This design was run with modified .lib files in place of the original ASAP7 PDK's. Gate delays, capacitances and power were changed (see the excerpt below), so these are not the results of the original ASAP7. The PDK's .lef, .gds and wire RC files are unchanged.

--- src/rtl/pprm_inverter_arbiter.sv ---
// pprm_inverter_arbiter
//   Shares one GF(2^8) inverter datapath (field polynomial 0x11B, 0 maps to 0)
//   among N_REQ byte requesters. A round-robin arbiter admits at most one byte
//   per cycle into a three-stage registered pipe. Results leave in acceptance
//   order on a single tagged response port that honours backpressure.
//
//   Ports
//     clk         in   rising-edge clock
//     reset_n     in   asynchronous active-low reset
//     req_valid   in   [N_REQ]    requester i presents a byte
//     req_data    in   [8*N_REQ]  byte of requester i in bits [8*i+7:8*i]
//     req_ready   out  [N_REQ]    one-hot grant (combinational)
//     resp_valid  out             result present on resp_data/resp_id
//     resp_data   out  [8]        multiplicative inverse of the accepted byte
//     resp_id     out  [ID_W]     index of the requester that issued it
//     resp_ready  in              consumer takes the result
//     busy        out             some pipeline stage holds a valid entry

// One requester's slice of the round-robin pick: it wins when it is valid and
// no valid requester sits between ptr (inclusive) and itself in scan order.
module pprm_rr_lane #(
    parameter int N_REQ = 4,
    parameter int IDX   = 0,
    parameter int PTR_W = 2
) (
    input  logic [N_REQ-1:0] valid,
    input  logic [PTR_W-1:0] ptr,
    output logic             win
);

    logic blocked;

    always_comb begin
        blocked = 1'b0;
        for (int j = 0; j < N_REQ; j++) begin
            // j lies ahead of IDX in the scan that starts at ptr and wraps.
            if (((int'(ptr) <= IDX) ? (j >= int'(ptr) && j < IDX)
                                    : (j >= int'(ptr) || j < IDX)) && valid[j])
                blocked = 1'b1;
        end
        win = valid[IDX] & ~blocked;
    end

endmodule

module pprm_inverter_arbiter #(
    parameter int N_REQ = 4,
    parameter int ID_W  = 2
) (
    input  logic               clk,
    input  logic               reset_n,
    input  logic [N_REQ-1:0]   req_valid,
    input  logic [8*N_REQ-1:0] req_data,
    output logic [N_REQ-1:0]   req_ready,
    output logic               resp_valid,
    output logic [7:0]         resp_data,
    output logic [ID_W-1:0]    resp_id,
    input  logic               resp_ready,
    output logic               busy
);

    localparam int PTR_W  = (N_REQ > 2) ? $clog2(N_REQ) : 1;
    localparam int STAGES = 3;

    // The inverse is x^254, built as x^240 * x^12 * x^2 so each stage does a
    // bounded amount of multiply/square work.
    //   S1: a = x,     b = x^2,  c = x^3
    //   S2: a = x^12,  b = x^2,  d = x^15
    //   S3: y = x^254
    typedef struct packed {
        logic [7:0]      a;
        logic [7:0]      b;
        logic [7:0]      c;
        logic [ID_W-1:0] id;
    } s1_t;

    typedef struct packed {
        logic [7:0]      a;
        logic [7:0]      b;
        logic [7:0]      d;
        logic [ID_W-1:0] id;
    } s2_t;

    typedef struct packed {
        logic [7:0]      y;
        logic [ID_W-1:0] id;
    } s3_t;

    // GF(2^8) product reduced by x^8+x^4+x^3+x+1, written as a sum of
    // AND-gated shifted copies of x.
    function automatic logic [7:0] gf_mul(input logic [7:0] x, input logic [7:0] y);
        logic [7:0] acc;
        logic [7:0] t;
        acc = 8'h00;
        t   = x;
        for (int k = 0; k < 8; k++) begin
            if (y[k]) acc = acc ^ t;
            t = {t[6:0], 1'b0} ^ (t[7] ? 8'h1B : 8'h00);
        end
        return acc;
    endfunction

    // x^(2^n): repeated squaring (linear over GF(2)).
    function automatic logic [7:0] gf_sqn(input logic [7:0] x, input int n);
        logic [7:0] t;
        t = x;
        for (int k = 0; k < n; k++) t = gf_mul(t, t);
        return t;
    endfunction

    logic [STAGES:1]   vld_pipe;
    s1_t               s1_q, s1_n;
    s2_t               s2_q, s2_n;
    s3_t               s3_q, s3_n;
    logic [PTR_W-1:0]  ptr;
    logic [N_REQ-1:0]  win;
    logic              advance;
    logic              accept;
    logic [ID_W-1:0]   gid;
    logic [7:0]        gdata;
    logic [PTR_W-1:0]  gptr;
    logic [7:0]        c4;
    logic [7:0]        d16;

    // A stalled S3 freezes the whole pipe, bubbles included.
    assign advance = ~vld_pipe[STAGES] | resp_ready;

    for (genvar gi = 0; gi < N_REQ; gi++) begin : g_lane
        pprm_rr_lane #(
            .N_REQ (N_REQ),
            .IDX   (gi),
            .PTR_W (PTR_W)
        ) u_lane (
            .valid (req_valid),
            .ptr   (ptr),
            .win   (win[gi])
        );
    end

    // Gating with reset_n keeps the grant low while the pipe is held in reset.
    assign req_ready = (reset_n && advance) ? win : '0;
    assign accept    = |(req_valid & req_ready);

    always_comb begin
        gid   = '0;
        gdata = 8'h00;
        gptr  = '0;
        for (int i = 0; i < N_REQ; i++) begin
            if (req_ready[i]) begin
                gid   = ID_W'(i);
                gdata = req_data[8*i +: 8];
                gptr  = (i == N_REQ - 1) ? '0 : PTR_W'(i + 1);
            end
        end
    end

    always_comb begin
        s1_n.a  = gdata;
        s1_n.b  = gf_mul(gdata, gdata);
        s1_n.c  = gf_mul(gdata, s1_n.b);
        s1_n.id = gid;

        c4      = gf_sqn(s1_q.c, 2);
        s2_n.a  = c4;
        s2_n.b  = s1_q.b;
        s2_n.d  = gf_mul(gf_mul(c4, s1_q.a), s1_q.b);
        s2_n.id = s1_q.id;

        d16     = gf_sqn(s2_q.d, 4);
        s3_n.y  = gf_mul(gf_mul(d16, s2_q.a), s2_q.b);
        s3_n.id = s2_q.id;
    end

    always_ff @(posedge clk or negedge reset_n) begin
        if (!reset_n) begin
            vld_pipe <= '0;
            s1_q     <= '0;
            s2_q     <= '0;
            s3_q     <= '0;
            ptr      <= '0;
        end else begin
            if (advance) begin
                vld_pipe <= {vld_pipe[STAGES-1:1], accept};
                s1_q     <= s1_n;
                s2_q     <= s2_n;
                s3_q     <= s3_n;
            end
            if (accept) ptr <= gptr;
        end
    end

    assign resp_valid = vld_pipe[STAGES];
    assign resp_data  = s3_q.y;
    assign resp_id    = s3_q.id;
    assign busy       = |vld_pipe;

endmodule

--- config.mk ---
export PLATFORM = asap7
export DESIGN_NAME = pprm_inverter_arbiter
export DESIGN_NICKNAME = d
export VERILOG_FILES = /design/src/rtl/pprm_inverter_arbiter.sv
export SDC_FILE = /design/constraint.sdc
export NUM_CORES = 1
export LEC_CHECK = 0
export ABC_AREA = 1
export BUFFER_PORTS_ARGS = -buffer_cell BUFx3_ASAP7_75t_R
export CORE_MARGIN = 1.2
export CORE_UTILIZATION = 60
export CORNER = WC
export CTS_CLUSTER_DIAMETER = 10
export DETAILED_ROUTE_END_ITERATION = 10
export PLACE_DENSITY = 0.79
export SYNTH_ARGS = -nofsm -noshare
export SYNTH_HDL_FRONTEND = slang
export SYNTH_SLANG_ARGS = --single-unit
export TNS_END_PERCENT = 30
export WC_NLDM_LIB_FILES = /design/modified/asap7sc7p5t_AO_RVT_SS_nldm_211120.lib /design/modified/asap7sc7p5t_INVBUF_RVT_SS_nldm_220122.lib /design/modified/asap7sc7p5t_OA_RVT_SS_nldm_211120.lib /design/modified/asap7sc7p5t_SIMPLE_RVT_SS_nldm_211120.lib /design/modified/asap7sc7p5t_SEQ_RVT_SS_nldm_220123.lib
--- constraint.sdc ---
# times in ps, capacitances in fF
create_clock -name clk -period 2820 [get_ports clk]
set_clock_uncertainty 15 [all_clocks]
set_input_delay 564 -clock clk [delete_from_list [all_inputs] [get_ports clk]]
set_output_delay 564 -clock clk [all_outputs]
set_load 0.5 [all_outputs]
--- asap7_excerpts/config.mk ---
# Some lines of asap7/config.mk
# The design's config.mk overrides what is set with ?=.
export DONT_USE_CELLS          = *x1p*_ASAP7* *xp*_ASAP7*
export DONT_USE_CELLS          += SDF* ICG*
export MIN_ROUTING_LAYER       ?= M2
export MIN_CLK_ROUTING_LAYER   ?= M4
export MAX_ROUTING_LAYER       ?= M7
--- asap7_excerpts/tech.lef ---
# Some lines of asap7/lef/asap7_tech_1x_201209.lef
LAYER M2
  TYPE ROUTING ;
  DIRECTION HORIZONTAL ;
  WIDTH 0.018 ;
  PITCH 0.045 0.036 ;
END M2
LAYER M3
  TYPE ROUTING ;
  DIRECTION VERTICAL ;
  PITCH 0.036 ;
  WIDTH 0.018 ;
END M3
LAYER M4
  TYPE ROUTING ;
  DIRECTION HORIZONTAL ;
  PITCH 0.048 ;
  WIDTH 0.024 ;
END M4
LAYER M5
  TYPE ROUTING ;
  DIRECTION VERTICAL ;
  PITCH 0.048 ;
  WIDTH 0.024 ;
END M5
LAYER M6
  TYPE ROUTING ;
  DIRECTION HORIZONTAL ;
  PITCH 0.064 ;
  WIDTH 0.032 ;
END M6
LAYER M7
  TYPE ROUTING ;
  DIRECTION VERTICAL ;
  PITCH 0.064 ;
  WIDTH 0.032 ;
  TYPE ROUTING ;
  DIRECTION VERTICAL ;
END M7
# Some lines of asap7/lef/asap7sc7p5t_28_R_1x_220121a.lef
SITE asap7sc7p5t
  CLASS CORE ;
  SIZE 0.054 BY 0.270 ;
END asap7sc7p5t
--- asap7_excerpts/setRC.tcl ---
# Some lines of asap7/setRC.tcl
# kohm/um and fF/um, for estimates until the routed wires are extracted.
set_layer_rc -layer M2 -resistance 4.62311E-02 -capacitance 1.84542E-01
set_layer_rc -layer M3 -resistance 3.63251E-02 -capacitance 1.53955E-01
set_layer_rc -layer M4 -resistance 2.03083E-02 -capacitance 1.89434E-01
set_layer_rc -layer M5 -resistance 1.93005E-02 -capacitance 1.71593E-01
set_layer_rc -layer M6 -resistance 1.18619E-02 -capacitance 1.76146E-01
set_layer_rc -layer M7 -resistance 1.25311E-02 -capacitance 1.47030E-01
set_wire_rc -signal -resistance 3.23151E-02 -capacitance 1.73323E-01
set_wire_rc -clock -resistance 5.13971E-02 -capacitance 1.44549E-01
--- asap7_excerpts/modified/cells.lib ---
/* modified .lib (not the original values) */
/* An excerpt, not the whole library; the values are the modified ones that the flow read. Cells:
   for some kinds of gate, the type with the most total area after synthesis of the first run. Some
   cells of the worst setup path after layout of the first run are included. Some of that path's
   arcs have their delay table, with only the index points near the path's slews and loads. Where
   several tables fit an arc's edges, the slowest sets its delay; tables that set no delay on this
   path are left out. Further tables are examples, with their first few index points only. All files
   have the units and conditions of the first. Everything else is left out. */
/* /design/modified/asap7sc7p5t_AO_RVT_SS_nldm_211120.lib (modified) */
library (asap7sc7p5t_AO_RVT_SS_nldm_211120) {
  delay_model : table_lookup;
  capacitive_load_unit (1,ff);
  leakage_power_unit : "1pW";
  time_unit : "1ps";
  voltage_unit : "1V";
  input_threshold_pct_fall : 50;
  input_threshold_pct_rise : 50;
  nom_voltage : 0.63;
  output_threshold_pct_fall : 50;
  output_threshold_pct_rise : 50;
  slew_lower_threshold_pct_fall : 10;
  slew_lower_threshold_pct_rise : 10;
  slew_upper_threshold_pct_fall : 90;
  slew_upper_threshold_pct_rise : 90;
  lu_table_template (delay_template_7x7_x1) {
    variable_1 : input_net_transition;
    variable_2 : total_output_net_capacitance;
  }
  cell (AOI21x1_ASAP7_75t_R) {
    area : 0.11664;
    leakage_power () {
      value : 2622.72;
    }
    pin (Y) {
      direction : output;
      function : "(!A1 * !B) + (!A2 * !B)";
      max_capacitance : 23.04;
      timing () {
        related_pin : "A1";
        timing_sense : negative_unate;
        timing_type : combinational;
        cell_rise (delay_template_7x7_x1) {
          index_1 ("5, 10");
          index_2 ("0.36, 0.72");
          values ( \
            "8.3107, 10.0069", \
            "9.13105, 10.8396" \
          );
        }
      }
    }
    pin (A1) {
      direction : input;
      capacitance : 0.885327;
    }
    pin (A2) {
      direction : input;
      capacitance : 0.761403;
    }
    pin (B) {
      direction : input;
      capacitance : 0.917061;
    }
  }
}
/* /design/modified/asap7sc7p5t_INVBUF_RVT_SS_nldm_220122.lib (modified) */
library (asap7sc7p5t_INVBUF_RVT_SS_nldm_211120) {
  lu_table_template (delay_template_7x7_x1) {
    variable_1 : input_net_transition;
    variable_2 : total_output_net_capacitance;
  }
  cell (BUFx2_ASAP7_75t_R) {
    area : 0.0729;
    leakage_power () {
      value : 3074.02;
    }
    pin (Y) {
      direction : output;
      function : "A";
      max_capacitance : 92.16;
    }
    pin (A) {
      direction : input;
      capacitance : 0.400135;
    }
  }
  cell (BUFx3_ASAP7_75t_R) {
    area : 0.08748;
    pin (Y) {
      direction : output;
      function : "A";
      max_capacitance : 92.16;
      timing () {
        related_pin : "A";
        timing_sense : positive_unate;
        timing_type : combinational;
        cell_fall (delay_template_7x7_x1) {
          index_1 ("5, 10");
          index_2 ("1.44, 2.88");
          values ( \
            "19.3591, 21.9867", \
            "20.617, 23.2584" \
          );
        }
      }
    }
    pin (A) {
      direction : input;
      capacitance : 0.464289;
    }
  }
  cell (INVx1_ASAP7_75t_R) {
    area : 0.04374;
    leakage_power () {
      value : 572.798;
    }
    pin (Y) {
      direction : output;
      function : "!A";
      max_capacitance : 46.08;
      timing () {
        related_pin : "A";
        timing_sense : negative_unate;
        timing_type : combinational;
        cell_rise (delay_template_7x7_x1) {
          index_1 ("5, 10, 20, 40, 80");
          index_2 ("0.72, 1.44, 2.88, 5.76, 11.52");
          values ( \
            "6.35906, 9.35891, 15.2824, 27.0812, 50.6348", \
            "7.49152, 10.5121, 16.4423, 28.2244, 51.7684", \
            "9.7344, 12.8184, 18.762, 30.5302, 54.0708", \
            "12.9073, 17.1688, 23.6197, 35.422, 58.8911", \
            "17.1071, 23.041, 31.9514, 45.1446, 68.6867" \
          );
        }
      }
    }
    pin (A) {
      direction : input;
      capacitance : 0.457225;
    }
  }
}
/* /design/modified/asap7sc7p5t_OA_RVT_SS_nldm_211120.lib (modified) */
library (asap7sc7p5t_OA_RVT_SS_nldm_211120) {
  lu_table_template (delay_template_7x7_x1) {
    variable_1 : input_net_transition;
    variable_2 : total_output_net_capacitance;
  }
  cell (OA21x2_ASAP7_75t_R) {
    area : 0.10206;
    pin (Y) {
      direction : output;
      function : "(A1 * B) + (A2 * B)";
      max_capacitance : 92.16;
      timing () {
        related_pin : "B";
        timing_sense : positive_unate;
        timing_type : combinational;
        when : "(A1 * !A2)";
        cell_fall (delay_template_7x7_x1) {
          index_1 ("10, 20");
          index_2 ("1.44, 2.88");
          values ( \
            "19.183, 22.4132", \
            "21.8739, 25.1074" \
          );
        }
      }
    }
    pin (A1) {
      direction : input;
      capacitance : 0.446314;
    }
    pin (A2) {
      direction : input;
      capacitance : 0.472344;
    }
    pin (B) {
      direction : input;
      capacitance : 0.462499;
    }
  }
  cell (OAI21x1_ASAP7_75t_R) {
    area : 0.11664;
    leakage_power () {
      value : 2921.09;
    }
    pin (Y) {
      direction : output;
      function : "(!A1 * !A2) + (!B)";
      max_capacitance : 46.08;
    }
    pin (A1) {
      direction : input;
      capacitance : 0.894569;
    }
    pin (A2) {
      direction : input;
      capacitance : 0.760699;
    }
    pin (B) {
      direction : input;
      capacitance : 1.01578;
    }
  }
}
/* /design/modified/asap7sc7p5t_SIMPLE_RVT_SS_nldm_211120.lib (modified) */
library (asap7sc7p5t_SIMPLE_RVT_SS_nldm_211120) {
  lu_table_template (delay_template_7x7_x1) {
    variable_1 : input_net_transition;
    variable_2 : total_output_net_capacitance;
  }
  power_lut_template (power_template_7x7_x1) {
    variable_1 : input_transition_time;
    variable_2 : total_output_net_capacitance;
  }
  cell (AND2x2_ASAP7_75t_R) {
    area : 0.08748;
    leakage_power () {
      value : 2732.74;
    }
    pin (Y) {
      direction : output;
      function : "(A * B)";
      max_capacitance : 92.16;
      timing () {
        related_pin : "B";
        timing_sense : positive_unate;
        timing_type : combinational;
        cell_fall (delay_template_7x7_x1) {
          index_1 ("10, 20, 40");
          index_2 ("1.44, 2.88, 5.76");
          values ( \
            "18.984, 21.9471, 26.9619", \
            "21.2364, 24.1979, 29.2243", \
            "25.7732, 28.6804, 33.6497" \
          );
        }
      }
    }
    pin (A) {
      direction : input;
      capacitance : 0.460921;
    }
    pin (B) {
      direction : input;
      capacitance : 0.5051;
    }
  }
  cell (NAND2x1_ASAP7_75t_R) {
    area : 0.08748;
    leakage_power () {
      value : 1172.88;
    }
    pin (Y) {
      direction : output;
      function : "(!A) + (!B)";
      max_capacitance : 46.08;
      timing () {
        related_pin : "A";
        timing_sense : negative_unate;
        timing_type : combinational;
        cell_rise (delay_template_7x7_x1) {
          index_1 ("5, 10");
          index_2 ("0.72, 1.44, 2.88");
          values ( \
            "12.2279, 16.1052, 23.6965", \
            "13.5711, 17.4817, 25.1044" \
          );
        }
      }
    }
    pin (A) {
      direction : input;
      capacitance : 0.850907;
    }
    pin (B) {
      direction : input;
      capacitance : 0.850488;
    }
  }
  cell (NOR2x1_ASAP7_75t_R) {
    area : 0.08748;
    leakage_power () {
      value : 1217.28;
    }
    pin (Y) {
      direction : output;
      function : "(!A * !B)";
      max_capacitance : 46.08;
      timing () {
        related_pin : "B";
        timing_sense : negative_unate;
        timing_type : combinational;
        cell_fall (delay_template_7x7_x1) {
          index_1 ("5, 10, 20, 40, 80, 160");
          index_2 ("0.72, 1.44, 2.88");
          values ( \
            "5.60637, 7.65727, 11.5354", \
            "6.52328, 8.57648, 12.5103", \
            "8.50262, 10.6045, 14.5246", \
            "11.3287, 14.1909, 18.6613", \
            "15.3416, 19.3714, 25.5061", \
            "21.1413, 26.6379, 35.2829" \
          );
        }
      }
      internal_power () {
        related_pin : "B";
        rise_power (power_template_7x7_x1) {
          index_1 ("5, 10, 20");
          index_2 ("0.72, 1.44, 2.88");
          values ( \
            "0.307988, 0.312471, 0.314932", \
            "0.299731, 0.305107, 0.309605", \
            "0.293069, 0.297443, 0.304158" \
          );
        }
      }
    }
    pin (A) {
      direction : input;
      capacitance : 0.808576;
    }
    pin (B) {
      direction : input;
      capacitance : 0.821862;
    }
  }
  cell (OR3x1_ASAP7_75t_R) {
    area : 0.08748;
    leakage_power () {
      value : 1622.35;
    }
    pin (Y) {
      direction : output;
      function : "(A) + (B) + (C)";
      max_capacitance : 46.08;
    }
    pin (A) {
      direction : input;
      capacitance : 0.488769;
    }
    pin (B) {
      direction : input;
      capacitance : 0.454704;
    }
    pin (C) {
      direction : input;
      capacitance : 0.455167;
    }
  }
  cell (OR4x1_ASAP7_75t_R) {
    area : 0.10206;
    pin (Y) {
      direction : output;
      function : "(A) + (B) + (C) + (D)";
      max_capacitance : 46.08;
      timing () {
        related_pin : "A";
        timing_sense : positive_unate;
        timing_type : combinational;
        cell_fall (delay_template_7x7_x1) {
          index_1 ("5, 10, 20");
          index_2 ("5.76, 11.52, 23.04");
          values ( \
            "55.8115, 75.6196, 113.363", \
            "56.1358, 75.972, 113.685", \
            "57.304, 77.0976, 114.849" \
          );
        }
      }
    }
    pin (A) {
      direction : input;
      capacitance : 0.493049;
    }
    pin (B) {
      direction : input;
      capacitance : 0.453793;
    }
    pin (C) {
      direction : input;
      capacitance : 0.450209;
    }
    pin (D) {
      direction : input;
      capacitance : 0.467202;
    }
  }
  cell (TIEHIx1_ASAP7_75t_R) {
    area : 0.04374;
    leakage_power () {
      value : 1.25266;
    }
    pin (H) {
      direction : output;
      function : "1";
    }
  }
  cell (XNOR2x2_ASAP7_75t_R) {
    area : 0.16038;
    pin (Y) {
      direction : output;
      function : "(A * B) + (!A * !B)";
      max_capacitance : 92.16;
      timing () {
        related_pin : "B";
        timing_sense : positive_unate;
        timing_type : combinational;
        when : "A";
        cell_fall (delay_template_7x7_x1) {
          index_1 ("10, 20");
          index_2 ("1.44, 2.88");
          values ( \
            "37.4006, 42.456", \
            "39.5061, 44.5734" \
          );
        }
      }
      timing () {
        related_pin : "B";
        timing_sense : negative_unate;
        timing_type : combinational;
        when : "!A";
        cell_fall (delay_template_7x7_x1) {
          index_1 ("10, 20");
          index_2 ("1.44, 2.88");
          values ( \
            "48.1679, 53.2725", \
            "50.9159, 56.01" \
          );
        }
      }
    }
    pin (A) {
      direction : input;
      capacitance : 0.80295;
    }
    pin (B) {
      direction : input;
      capacitance : 0.764324;
    }
  }
  cell (XOR2x2_ASAP7_75t_R) {
    area : 0.16038;
    leakage_power () {
      value : 3521.94;
    }
    pin (Y) {
      direction : output;
      function : "(A * !B) + (!A * B)";
      max_capacitance : 92.16;
      internal_power () {
        related_pin : "B";
        when : "!A";
        rise_power (power_template_7x7_x1) {
          index_1 ("5, 10");
          index_2 ("1.44, 2.88, 5.76");
          values ( \
            "0.181583, 0.187137, 0.193379", \
            "0.180468, 0.185798, 0.192091" \
          );
        }
      }
    }
    pin (A) {
      direction : input;
      capacitance : 0.754057;
    }
    pin (B) {
      direction : input;
      capacitance : 0.802029;
    }
  }
}
/* /design/modified/asap7sc7p5t_SEQ_RVT_SS_nldm_220123.lib (modified) */
library (asap7sc7p5t_SEQ_RVT_SS_nldm_220123) {
  lu_table_template (delay_template_7x7) {
    variable_1 : input_net_transition;
    variable_2 : total_output_net_capacitance;
  }
  power_lut_template (passive_power_template_7x1) {
    variable_1 : input_transition_time;
  }
  cell (DFFASRHQNx1_ASAP7_75t_R) {
    area : 0.37908;
    leakage_power () {
      value : 4084.48;
    }
    pin (QN) {
      direction : output;
      function : "IQN";
      max_capacitance : 46.08;
      timing () {
        related_pin : "CLK";
        timing_sense : non_unate;
        timing_type : rising_edge;
        cell_rise (delay_template_7x7) {
          index_1 ("5, 10, 20");
          index_2 ("0.72, 1.44, 2.88");
          values ( \
            "42.9843, 47.6189, 55.3039", \
            "44.0343, 48.6772, 56.36", \
            "46.1537, 50.8011, 58.4848" \
          );
        }
      }
    }
    pin (CLK) {
      direction : input;
      capacitance : 0.407943;
      internal_power () {
        when : "(!D * !RESETN * !SETN * !QN)";
        rise_power (passive_power_template_7x1) {
          index_1 ("5, 10");
          values ( \
            "0.352365, 0.349755" \
          );
        }
      }
    }
    pin (D) {
      direction : input;
      capacitance : 0.496142;
    }
    pin (RESETN) {
      direction : input;
      capacitance : 0.661783;
    }
    pin (SETN) {
      direction : input;
      capacitance : 0.964825;
    }
    ff (IQN,IQNN) {
      clear : "!SETN";
      clocked_on : "CLK";
      next_state : "!D";
      preset : "!RESETN";
    }
  }
}
(results with the modified .lib)
After elaboration in Yosys (flattened, before gate mapping)
Cells that the tools add are included.

storage, ports and cells
  register bits after elaboration = 67
  bits in latches = 0
  memory bits (writable) = 0
  ROM bits = 0
  input port bits = 39
  output and inout port bits = 16
  word-level logic and storage cells = 420
  memories kept = 0

operators by class
  add/sub/neg operators = 0
  multipliers = 0
  div/mod/pow operators = 0
  $lt $le $gt $ge = 6
  equality and inequality tests = 0
  shift operators = 0
  muxes and demuxes = 212
  bitwise logic cells = 172
  reductions and logical operators = 18

operators with widths
  operator                                              number
  two-way mux 8 bit                                     100
  bitwise XOR 8 bit                                     84
  bitwise XOR 8 x 5 -> 8 bit                            77
  two-way mux 5 bit                                     77
  two-way mux 1 bit                                     29
  logical AND 1 bit                                     16
  two-way mux 2 bit                                     5
  NOT 1 bit                                             5
  bitwise AND 1 bit                                     4
  bitwise AND 4 bit                                     1
  >= comparator 1 x 2 -> 1 bit (first input constant)   2
  <= comparator 2 x 1 -> 1 bit (second input constant)  2
  two-way mux 4 bit                                     1
  OR reduction 4 bit                                    1
  OR reduction 3 bit                                    1
  >= comparator 2 bit (first input constant)            1
  <= comparator 2 bit (second input constant)           1
  bitwise OR 1 bit                                      1

Logic depth before layout (Yosys ltp)
Gate-level depths: netlist of the first run.

  depth in word-level cells = 96
  depth in mapped cells = 64
  mapped depth without buffers = 63

Modules after synthesis
A second synthesis of the first run with hierarchy kept.

unflattened totals
  cells, all modules = 2835
  area total of the unflattened synthesis = 306.486 um2

by module, submodules not included
  module                            times used  cells each  area each (um2)  sequential area each (um2)
  pprm_inverter_arbiter             1           2804        303.599          25.398
  pprm_rr_lane at g_lane[1].u_lane  1           10          0.802            0.000
  pprm_rr_lane at g_lane[2].u_lane  1           7           0.744            0.000
  pprm_rr_lane at g_lane[0].u_lane  1           8           0.729            0.000
  pprm_rr_lane at g_lane[3].u_lane  1           6           0.612            0.000

Worst setup path before layout of the first run
No wires, ideal clock.

  kind = input-to-reg
  start = input port req_valid[2]
  end = register s1_q[3] in the netlist's numbering
  arrival time = 1273.0 ps
  path slack = 1513.7 ps
  stages = 26
  path through = AND3x1 -> INVx1 -> NAND2x1 -> OA21x2 -> OR3x1 -> INVx1 -> AND2x2 -> OR4x1 -> BUFx2 -> XOR2x2 -> INVx1 -> NOR2x1 -> NOR2x1 -> XOR2x2 -> NOR2x1 -> XNOR2x2 -> XOR2x2 -> AND2x2 -> NOR2x1 -> INVx1 -> NOR2x1 -> XOR2x2 -> XOR2x2 -> XNOR2x2 -> OA21x2 -> INVx1

between the ends
  cells in the longest elaborated chain, start to end = 41
  elaborated cells on any way between the ends = 68

RTL lines
  what                                line  source
  start: declaration                  52    input logic [N_REQ-1:0] req_valid,
  logical AND 1 bit (*)               38    : (j >= int'(ptr) || j < IDX)) && valid[j])
  two-way mux 1 bit (*) (2 in a row)  37    if (((int'(ptr) <= IDX) ? (j >= int'(ptr) && j < IDX)
  NOT 1 bit (*)                       41    win = valid[IDX] & ~blocked;
  bitwise AND 1 bit (*)               41
  two-way mux 4 bit (*)               141   assign req_ready = (reset_n && advance) ? win : '0;
  named net req_ready[0]              54    output logic [N_REQ-1:0] req_ready,
  two-way mux 8 bit (*) (4 in a row)  149   if (req_ready[i]) begin
  two-way mux 5 bit                   98    t = {t[6:0], 1'b0} ^ (t[7] ? 8'h1B : 8'h00);
  [22 not listed]                     n/a
  bitwise XOR 8 bit                   97    if (y[k]) acc = acc ^ t;
  two-way mux 8 bit                   97
  bitwise XOR 8 bit                   97
  two-way mux 8 bit                   97
  bitwise XOR 8 bit                   97
  two-way mux 8 bit                   97
  bitwise XOR 8 bit                   97
  two-way mux 8 bit (*)               97
  end signal: assignment              184   s1_q <= s1_n;
  end: declaration                    112   s1_t s1_q, s1_n;

Mark *: on every way through the listed nets, which the timed path passes. The rest lies on a longest branch.
A chain may end at the register's enable or synchronous reset.

Final worst setup path of the first run
  start = input port resp_ready
  end = register s1_q[8] in the netlist's numbering

between the ends
  cells in the longest elaborated chain, start to end = 38
  elaborated cells on any way between the ends = 51

RTL lines
  what                            line  source
  start: declaration              58    input logic resp_ready,
  bitwise OR 1 bit (*)            126   assign advance = ~vld_pipe[STAGES] | resp_ready;
  logical AND 1 bit               141
  two-way mux 4 bit               141
  two-way mux 8 bit (4 in a row)  149
  two-way mux 5 bit               98
  bitwise XOR 8 x 5 -> 8 bit      98
  bitwise XOR 8 bit               97
  two-way mux 8 bit               97
  [19 not listed]                 n/a
  bitwise XOR 8 bit               97
  two-way mux 8 bit               97
  bitwise XOR 8 bit               97
  two-way mux 8 bit               97
  bitwise XOR 8 bit               97
  two-way mux 8 bit               97
  bitwise XOR 8 bit               97
  two-way mux 8 bit               97

Every way passes the cells marked *; elsewhere a longest branch is shown, timed or not.

Cells and area after synthesis of the first run, for the excerpt's cell types
cells by type
  cell              number  area (um2)
  NOR2x1            1170    102.352
  XOR2x2            208     33.359
  DFFASRHQNx1       67      25.398
  INVx1             399     17.452
  XNOR2x2           57      9.142
  AOI21x1           69      8.048
  NAND2x1           89      7.786
  OAI21x1           60      6.998
  AND2x2            69      6.036
  OA21x2            48      4.899
  BUFx2             66      4.811
  OR3x1             12      1.050
  BUFx3             9       0.787
  OR4x1             1       0.102
  TIEHIx1           1       0.044
  other types (24)  561     80.598
  all cells         2886    308.863

Cell delays on the worst setup path of the routed design of the first run
Extracted parasitics: loads include the wires, and delays are computed at the effective capacitance, not at the whole load.

launch
  kind = input-to-reg
  input arrival = 564.0 ps

arcs
  cell            arc     edge in and out  wire delay to the input (ps)  input transition (ps)  load (fF)  arc delay (ps)  output arrival (ps)
  BUFx3           A -> Y  fall -> fall     0.1                           0.2                    0.87       17.1            581.1
  NOR2x1          B -> Y  fall -> rise     0.1                           8.2                    1.10       8.5             589.7
  BUFx6f          A -> Y  rise -> rise     0.1                           13.9                   57.16      57.6            647.4
  NOR2x1          B -> Y  rise -> fall     2.0                           123.4                  1.14       21.3            670.7
  INVx1           A -> Y  fall -> rise     0.1                           21.5                   2.00       15.4            686.2
  OR3x1           C -> Y  rise -> rise     0.1                           22.0                   4.26       33.1            719.4
  INVx1           A -> Y  rise -> fall     0.2                           45.6                   2.90       21.5            741.1
  AND2x2          B -> Y  fall -> fall     0.1                           24.8                   0.62       20.7            761.9
  OR4x1           A -> Y  fall -> fall     0.1                           7.2                    7.36       61.0            823.0
  XOR2x2          A -> Y  fall -> fall     0.6                           61.3                   8.13       70.1            893.7
  INVx1           A -> Y  fall -> rise     0.7                           49.4                   6.82       41.8            936.2
  NOR2x1          B -> Y  rise -> fall     0.4                           69.0                   2.66       22.7            959.3
  [2 not listed]  n/a     n/a              n/a                           n/a                    n/a        n/a             n/a
  NOR2x1          B -> Y  fall -> rise     0.7                           33.3                   0.85       11.1            1068.7
  XNOR2x2         A -> Y  rise -> fall     0.1                           13.7                   1.03       47.5            1116.2
  XOR2x2          B -> Y  fall -> rise     0.1                           15.0                   1.82       48.3            1164.6
  AND2x2          B -> Y  rise -> rise     0.2                           20.6                   0.87       19.4            1184.2
  NOR2x1          B -> Y  rise -> fall     0.1                           9.0                    2.26       10.5            1194.8
  INVx1           A -> Y  fall -> rise     0.2                           17.0                   7.49       35.9            1230.9
  NOR2x1          B -> Y  rise -> fall     2.1                           74.8                   1.03       16.4            1249.5
  XOR2x2          A -> Y  fall -> rise     0.1                           17.2                   1.17       45.9            1295.4
  XNOR2x2         B -> Y  rise -> fall     0.2                           16.3                   0.77       47.5            1343.1
  XNOR2x2         B -> Y  fall -> fall     0.1                           13.9                   0.60       35.3            1378.5
  OA21x2          B -> Y  fall -> fall     0.1                           13.2                   0.64       18.2            1396.7
  INVx1           A -> Y  fall -> rise     0.1                           13.7                   0.56       7.6             1404.4

end of the path
  arrival time = 1404.5 ps
  required time = 2843.3 ps
  path slack = 1438.9 ps

(results with the modified .lib)
==> flow_summary.yaml, run 1 <==
synthesis:
  synth_comb_area_leader: "simple AND/OR/NAND/NOR gates"
  synth-xor-area-share_pct: 15.29
  yosys_warnings: 1
  ys.flop_type: "DFFASRHQNx1"
  ys_seq_area_share_pct: 8.223
  synth_top_area_share_pct: 33.14
  synth_simple_gate_area_share_pct: 58.66
  synth_cells: 2886
  netlist_top_cells_count: "1170 x NOR2x1, 399 x INVx1, 286 x NOR3x1, 208 x XOR2x2, 101 x NOR2x2"
  synth_seq_cells: 67
  synth.area.top_cells: "NOR2x1 33%, NOR3x1 15%, XOR2x2 11%"
  synth_top_cell_by_area: "NOR2x1"
  synth_area_um2: 308.9
  synth.most_common_cell: "NOR2x1"
  avgSynthCellArea_um2: 0.1070
  synth_compound_area_share_pct: 8.761
  synthDistinctLibCells: 39
  async_reset_ff_share_pct: 100.0
  synthAdderAreaFrac_pct: 0
floorplan:
  core-area_um2: 507.0
  die_area_um2: 629.4
  die_w_um: 25.09
  start_util_pct: 60.91
  rows: 83
  die_h_um: 25.09
  num_io_pins: 55
cts:
  cts_hold_buf: 0
  clk_pin_slew_ps: 17
  worstSkewPairLatency_ps: 57
  cts.repair.resized: 0
  cts_root_buffer: "BUFx8"
  cts_tree: "built"
  cts-buffers-inserted: 9
  cts.sinks: 67
  cts_buffer_depth: 2
  h-tree-depth: 3
  cts_setup_buffers: 0
grt:
  grt_usage_pct: 10.89
  grt_max_degree: 68
  grt_first_pass_wirelength_um: 9388
  grt_overflow_total: 0
  grt_pass1_vias: 20420
placed_design:
  gp_congestion: 0.5928
  dp_hpwl_um: 4825
  numPortBuffers: 54
route:
  drc_errors: 0
  wl_per_cell_um: 1.839
  viasPerCell: 6.821
  drt_first_pass_iters: 4
  vias: 21150
  drt_iter0_drc: 269
  postRouteAntennaNets: 0
  wl_um: 5700
timing:
  max_freq_mhz: 724.0
  finalSetupViolCount: 0
  slew_headroom_pct: 21.32
  setup_tns_ps: 0
  fin_crit_sh_pct: 48.98
  slew_violations: 0
  hold_violations: 0
  fin_crit_ps: 1381
  rsz0062_at_grt: "false"
  worst_pin_slew_ps: 251.8
setup_path:
  crit_type: "input pin to flip-flop"
  rrSetupSlack_ps: 1655
  cp-end-kind: "flip-flop"
  path_max_fanout: 67
  cp-start-kind: "input pin"
  required_ps: 2843
  arrival_ps: 1404
run:
  cap_violations: 0
layout:
  register_area_um2: 25.40
  drive_gt1_share_pct: 20.55
  multi_input_area_um2: 255.5
  nets: 2971
  antenna_cells: 0
  syn2layout_area_growth_pct: 2.238
  fillers: 2725
min_path:
  worstHoldPathType: "flip-flop to flip-flop"
status:
  status: "finished clean"
==> worst max-delay path, stage by stage <==
cell     delay [ps]
BUFx3            17
NOR2x1            9
BUFx6f           58
NOR2x1           21
INVx1            15
OR3x1            33
INVx1            22
AND2x2           21
OR4x1            61
XOR2x2           70
INVx1            42
NOR2x1           23
NOR2x1           38
XOR2x2           59
NOR2x1           11
XNOR2x2          47
XOR2x2           48
AND2x2           19
NOR2x1           11
INVx1            36
NOR2x1           16
XOR2x2           46
XNOR2x2          48
XNOR2x2          35
OA21x2           18
INVx1             8
==> sequential cells by signal, indices dropped and copies added (netlist names) <==
| name | cells |
|---|---|
| resp_data | 8 |
| ptr | 2 |
| s1_q | 26 |
| resp_id | 2 |
| vld_pipe | 3 |
| s2_q | 26 |
==> area by class of cell <==
cell class	instances	share of cell area (%)
multi-input combinational	2292	80.90
inverter	437	6.376
tap	166	1.533
clock buffer	9	0.4987
clock inverter	4	0.09696
sequential	67	8.043
tie	67	0.9281
timing repair buffer	58	1.625
==> per-stage QoR <==
stage	cells	hold slack, ps	area, µm²	setup WS, ps	utilization, %
floorplan	2952	32.76	311.8	1514	-
global placement	3087	35.25	313.9	1413	61.91
detailed placement	3087	36.47	313.9	1396	61.91
CTS	3100	33.91	315.8	1455	62.28
global route	3100	35.54	315.8	1419	62.28
finish	3100	34.19	315.8	1439	62.28
==> routing by layer <==
layer / global-route usage, % / part of all wire [%] / wire, µm / vias to the layer above
M6: 0 / 0 / 0 / 0
M3: 25.39 / 55 / 3136 / 785
M7: 0 / 0 / 0 / -
M1: - / - / - / 8702
M4: 1.436 / 6.1 / 346 / 64
M5: 1.347 / 1.3 / 74 / 0
M2: 23.71 / 38 / 2143 / 11590
==> worst paths after layout <==
check,start,endpoint,cells after the start
max,resp_ready,s1_q[8]$_DFFE_PN0P_,26
min,vld_pipe[2]$_DFFE_PN0P_,vld_pipe[3]$_DFFE_PN0P_,1
max reg2reg,s2_q[8]$_DFFE_PN0P_,resp_data[4]$_DFFE_PN0P_,59
min reg2reg,vld_pipe[2]$_DFFE_PN0P_,vld_pipe[3]$_DFFE_PN0P_,1
max in group asynchronous,reset_n,s2_q[25]$_DFFE_PN0P_,2
min in group asynchronous,reset_n,s1_q[8]$_DFFE_PN0P_,1
==> layout by cell type, fill, tap and decap left out, types with 2 or more instances in the layout <==
| cell | n |
|---|---|
| AOI221x1 | 7 |
| OR3x1 | 12 |
| INVx5 | 3 |
| INVx2 | 27 |
| XOR2x2 | 208 |
| DFFASRHQNx1 | 67 |
| BUFx3 | 57 |
| NOR2x1 | 1170 |
| TIEHIx1 | 67 |
| AOI211x1 | 3 |
| XOR2x1 | 16 |
| NOR2x2 | 101 |
| INVx4 | 9 |
| XNOR2x1 | 11 |
| NAND2x1 | 89 |
| NOR3x2 | 3 |
| INVx1 | 398 |
| INVx3 | 3 |
| OA21x2 | 48 |
| AND2x4 | 2 |
| NOR3x1 | 286 |
| OAI21x1 | 60 |
| AOI21x1 | 69 |
| AND2x2 | 69 |
| XNOR2x2 | 57 |
| AND3x1 | 20 |
| AO21x1 | 52 |
| BUFx8 | 9 |
| OA211x2 | 3 |
==> cells by family (layout without fill, tap and decap cells) <==
family	Yosys count	in the layout
other	1	67
buffers and inverters	526	508
flip-flops	67	67
AO/OA/AOI/OAI	244	244
XOR/XNOR	292	292
AND/OR/NAND/NOR	1756	1756
Power of run 1 is left out: the tool's default activity adds up to more than one toggle a clock period on the data nets, which glitch-free logic cannot reach.
==> run 2: changes to the inputs <==
==> constraint.sdc (replaced) <==
# times in ps, capacitances in fF
create_clock -name clk -period 1430 [get_ports clk]
set_clock_uncertainty 15 [all_clocks]
set_input_delay 286 -clock clk [delete_from_list [all_inputs] [get_ports clk]]
set_output_delay 286 -clock clk [all_outputs]
set_load 0.5 [all_outputs]
(results with the modified .lib)
==> run 2 against run 1 <==
First-iteration DRC count grew 12%. Die area did not move. Cell area is 0.15% higher.
==> flow_summary.yaml, run 2 (synthesized netlist as in run 1, its figures left out) <==
cts:
  cts_buffer_depth: 2
  cts_hold_buf: 0
  clk_pin_slew_ps: 19
  cts_setup_buffers: 0
  h-tree-depth: 3
  cts-buffers-inserted: 9
  cts.repair.resized: 0
  worstSkewPairLatency_ps: 58
  cts.sinks: 67
  cts_tree: "built"
  cts_root_buffer: "BUFx8"
timing:
  slew_violations: 0
  worst_pin_slew_ps: 258.7
  max_freq_mhz: 876.8
  finalSetupViolCount: 0
  hold_violations: 0
  fin_crit_sh_pct: 79.76
  fin_crit_ps: 1141
  slew_headroom_pct: 19.16
  rsz0062_at_grt: "false"
  setup_tns_ps: 0
layout:
  antenna_cells: 0
  final_cell_mix: "1170 x NOR2x1, 398 x INVx1, 286 x NOR3x1"
  syn2layout_area_growth_pct: 2.388
  drive_gt1_share_pct: 20.58
  layout_commonest_cell: "NOR2x1"
  nets: 2969
run:
  cap_violations: 0
grt:
  grt_usage_pct: 10.89
  grt_overflow_total: 0
  grt_pass1_vias: 20400
  grt_first_pass_wirelength_um: 9383
  grt_max_degree: 60
setup_path:
  max_stage_delay_ps: 108
  path_max_fanout: 21
  cp-start-kind: "flip-flop"
  crit_type: "flip-flop to flip-flop"
  arrival_ps: 1163
  required_ps: 1452
  cp_slowest_cell: "DFFASRHQNx1"
  cp-end-kind: "flip-flop"
  crit_top_cell: "NOR2x1"
floorplan:
  start_util_pct: 60.91
  rows: 83
  die_w_um: 25.09
  core-area_um2: 507.0
  die_h_um: 25.09
  num_io_pins: 55
  die_area_um2: 629.4
route:
  wl_um: 5672
  drt_iter0_drc: 302
  drc_errors: 0
  drt_first_pass_iters: 4
  wl_per_cell_um: 1.829
  postRouteAntennaNets: 0
  vias: 20990
  viasPerCell: 6.768
status:
  status: "finished clean"
min_path:
  worstHoldPathType: "flip-flop to flip-flop"
placed_design:
  numPortBuffers: 54
  dp_hpwl_um: 4819
  gp_congestion: 0.5778
[run 2: worst paths after layout]
check                                              from                  endpoint  slack (ps)  cells past startpoint
worst max-delay path                s2_q[8]$_DFFE_PN0P_  resp_data[4]$_DFFE_PN0P_         289                     59
worst min-delay path            vld_pipe[2]$_DFFE_PN0P_   vld_pipe[3]$_DFFE_PN0P_          35                      1
worst max register to register      s2_q[8]$_DFFE_PN0P_  resp_data[4]$_DFFE_PN0P_         289                     59
worst min register to register  vld_pipe[2]$_DFFE_PN0P_   vld_pipe[3]$_DFFE_PN0P_          35                      1
max in group asynchronous                       reset_n  resp_data[2]$_DFFE_PN0P_        1054                      2
min in group asynchronous                       reset_n       s1_q[3]$_DFFE_PN0P_         217                      1
[run 2: per-layer routing]
metal / global-route usage (%) / wire, µm
M7: 0 / 0
M6: 0 / 0
M5: 1.214 / 61
M4: 1.424 / 349
M3: 25.67 / 3165
M2: 23.55 / 2096
[run 2: worst max-delay path, delay by kind of cell, from the launching register on]
family	cells	cell delay, ps
buffers and inverters	10	175
DFF	1	108
and+or+nand+nor	45	737
AOI/OAI and AO/OA	4	50
[run 2: stage by stage]
step / setup WS, ps / hold WS [ps] / cells / cell area, µm² / utilization, %
after CTS: 290.8 / 35.41 / 3101 / 316.2 / 62.37
after detailed placement: 291.9 / 35.60 / 3085 / 313.7 / 61.86
after global routing: 227.0 / 37.12 / 3101 / 316.2 / 62.37
after global placement: 309.5 / 34.18 / 3085 / 313.7 / 61.86
after floorplan: 401.7 / 32.76 / 2952 / 311.8 / -
final: 289.5 / 34.94 / 3101 / 316.2 / 62.37
[run 2: layout make-up]
cell class	count	area, µm²
Timing Repair Buffer	56	4.899
Inverter	437	20.14
Fill cell	2639	190.8
Sequential cell	67	25.40
Clock inverter	7	1.006
Tie cell	67	2.931
Multi-Input combinational cell	2292	255.5
Clock buffer	9	1.575
Tap cell	166	4.841
Power of run 2 is left out for the same reason.
==> run 3: changes to the inputs <==
--- a/config.mk
+++ b/config.mk
@@ -8,11 +8,11 @@
 export ABC_AREA = 1
 export BUFFER_PORTS_ARGS = -buffer_cell BUFx3_ASAP7_75t_R
 export CORE_MARGIN = 1.2
-export CORE_UTILIZATION = 60
+export CORE_UTILIZATION = 59
 export CORNER = WC
 export CTS_CLUSTER_DIAMETER = 10
 export DETAILED_ROUTE_END_ITERATION = 10
-export PLACE_DENSITY = 0.79
+export PLACE_DENSITY = 0.81
 export SYNTH_ARGS = -nofsm -noshare
 export SYNTH_HDL_FRONTEND = slang
 export SYNTH_SLANG_ARGS = --single-unit
==> constraint.sdc (replaced) <==
# times in ps, capacitances in fF
create_clock -name clk -period 925 [get_ports clk]
set_clock_uncertainty 15 [all_clocks]
set_input_delay 185 -clock clk [delete_from_list [all_inputs] [get_ports clk]]
set_output_delay 185 -clock clk [all_outputs]
set_load 0.5 [all_outputs]
(results with the modified .lib)
==> run 3 against run 2 <==
The flow now finishes with violations (negative setup slack). Via count rose by 8.2%. Final cell count rose by 7.7%. Sequential share of layout area fell by 0.71 points. Global-route usage rose by 0.46 points. Hold slack improved by 1.4 ps. Cell area rose by 9.7%. Register-to-register slack got worse by 310 ps. Flip-flop and latch count did not move. Maximum frequency rose by 21%. First-iteration DRC count fell by 9.6%. Highest routed layer unchanged.
==> flow_summary.yaml, run 3 (synthesized netlist as in run 1, its figures left out) <==
grt:
  grt_max_degree: 68
  grt_first_pass_wirelength_um: 9790
  grt_overflow_total: 0
  grt_usage_pct: 11.36
  grt_pass1_vias: 21140
setup_path:
  critical-path-top-delay-family: "simple AND/OR/NAND/NOR gates"
  path_buf_inv: 13
  path_max_fanout: 9
  cp_slowest_cell: "DFFASRHQNx1"
  crit_top_cell: "NOR2x2"
  crit_type: "flip-flop to flip-flop"
  required_ps: 949
  max_stage_delay_ps: 60
  cp-end-kind: "flip-flop"
  cp-start-kind: "flip-flop"
  arrival_ps: 966
timing:
  slew_headroom_pct: 49.08
  max_freq_mhz: 1062
  finalSetupViolCount: 8
  rsz0062_at_grt: "true"
  finalWorstSetupSlack_ps: -16.93
  fin_crit_sh_pct: 101.8
  hold_violations: 0
  hold_ws_ps: 36.35
  slew_violations: 0
  worst_pin_slew_ps: 162.9
  fin_crit_ps: 941.9
cts:
  cts_buffer_depth: 2
  clk_pin_slew_ps: 19
  cts.sinks: 67
  cts_hold_buf: 0
  h-tree-depth: 3
  cts_root_buffer: "BUFx8"
  cts_tree: "built"
  worstSkewPairLatency_ps: 59
  cts-buffers-inserted: 9
run:
  cap_violations: 0
floorplan:
  core-area_um2: 516.8
  rows: 84
  num_io_pins: 55
  die_h_um: 25.28
  die_area_um2: 639.1
  die_w_um: 25.28
  start_util_pct: 59.76
route:
  drt_first_pass_iters: 4
  highest_layer: "M5"
  drt_iter0_drc: 273
  vias: 22710
  route.m4.wl_um: 532
  drc_errors: 0
  wl_um: 6511
  postRouteAntennaNets: 0
  m2_length_um: 2181
  wl_per_cell_um: 1.949
  viasPerCell: 6.796
  wl_m3_um: 3719
layout:
  post-route-util_pct: 67.14
  final_cell_mix: "1100 x NOR2x1, 370 x INVx1, 267 x NOR3x1"
  finalNonFillerCells: 3341
  nets: 3207
  layout_commonest_cell: "NOR2x1"
  antenna_cells: 0
  syn2layout_area_growth_pct: 12.35
  drive_gt1_share_pct: 30.35
placed_design:
  numPortBuffers: 54
  place_ws_ps: -18.89
  dp_hpwl_um: 5075
  dp_cells: 3193
  gp_congestion: 0.5922
status:
  failed_checks: "negative setup slack"
  status: "finished with violations"
min_path:
  worstHoldPathType: "flip-flop to flip-flop"
## run 3: worst paths after layout
kind / start / to / slack, ps / cells past startpoint
max in group asynchronous: reset_n / s2_q[18]$_DFFE_PN0P_ / 699 / 2
worst min register to register: vld_pipe[2]$_DFFE_PN0P_ / vld_pipe[3]$_DFFE_PN0P_ / 36 / 1
worst max register to register: s2_q[9]$_DFFE_PN0P_ / resp_data[2]$_DFFE_PN0P_ / -17 / 53
worst max-delay path: s2_q[9]$_DFFE_PN0P_ / resp_data[2]$_DFFE_PN0P_ / -17 / 53
worst min-delay path: vld_pipe[2]$_DFFE_PN0P_ / vld_pipe[3]$_DFFE_PN0P_ / 36 / 1
min in group asynchronous: reset_n / vld_pipe[2]$_DFFE_PN0P_ / 147 / 2
## run 3: what timing repair did
action / in CTS / in global routing
endpoints found under the setup margin: 12 / 16
pin swaps: 18 / 126
cloned: 1 / 3
gates resized for setup: 16 / 140
setup buffers: 27 / 101
## run 3: through the flow
stage               setup TNS, ps  area (µm²)
finish                     -107.8       347.0
global route               -410.9       347.0
CTS                             0       329.7
detailed placement         -114.7       323.5
global placement           -12.08       323.5
floorplan                       0       311.8
## run 3: per-layer routing
layer	global-route usage [%]	up-vias
M1	-	9163
M2	23.85	12410
M3	27.27	1064
M4	1.893	74
M5	1.018	0
M6	0	0
M7	0	-
## run 3: final cells by class
cell class | instances | area [µm²]
clock buffers | 10 | 1.677
clock inverters | 6 | 0.7727
fillers | 2425 | 169.8
inverters | 437 | 20.73
multi-input cells | 2294 | 262.6
flip-flops and latches | 67 | 25.40
well taps | 168 | 4.899
tie cells | 67 | 2.931
repair buffers | 292 | 27.96
## run 3: worst register-to-register path: cells and delay by family (launching register included)
kind                      cells  stage delay [ps]
AOI/OAI and AO/OA             5               99
DFF                           1               60
and+or+nand+nor              34              469
xor gates and xnor gates      1               49
buffers and inverters        13              231
Power of run 3 is left out for the same reason.
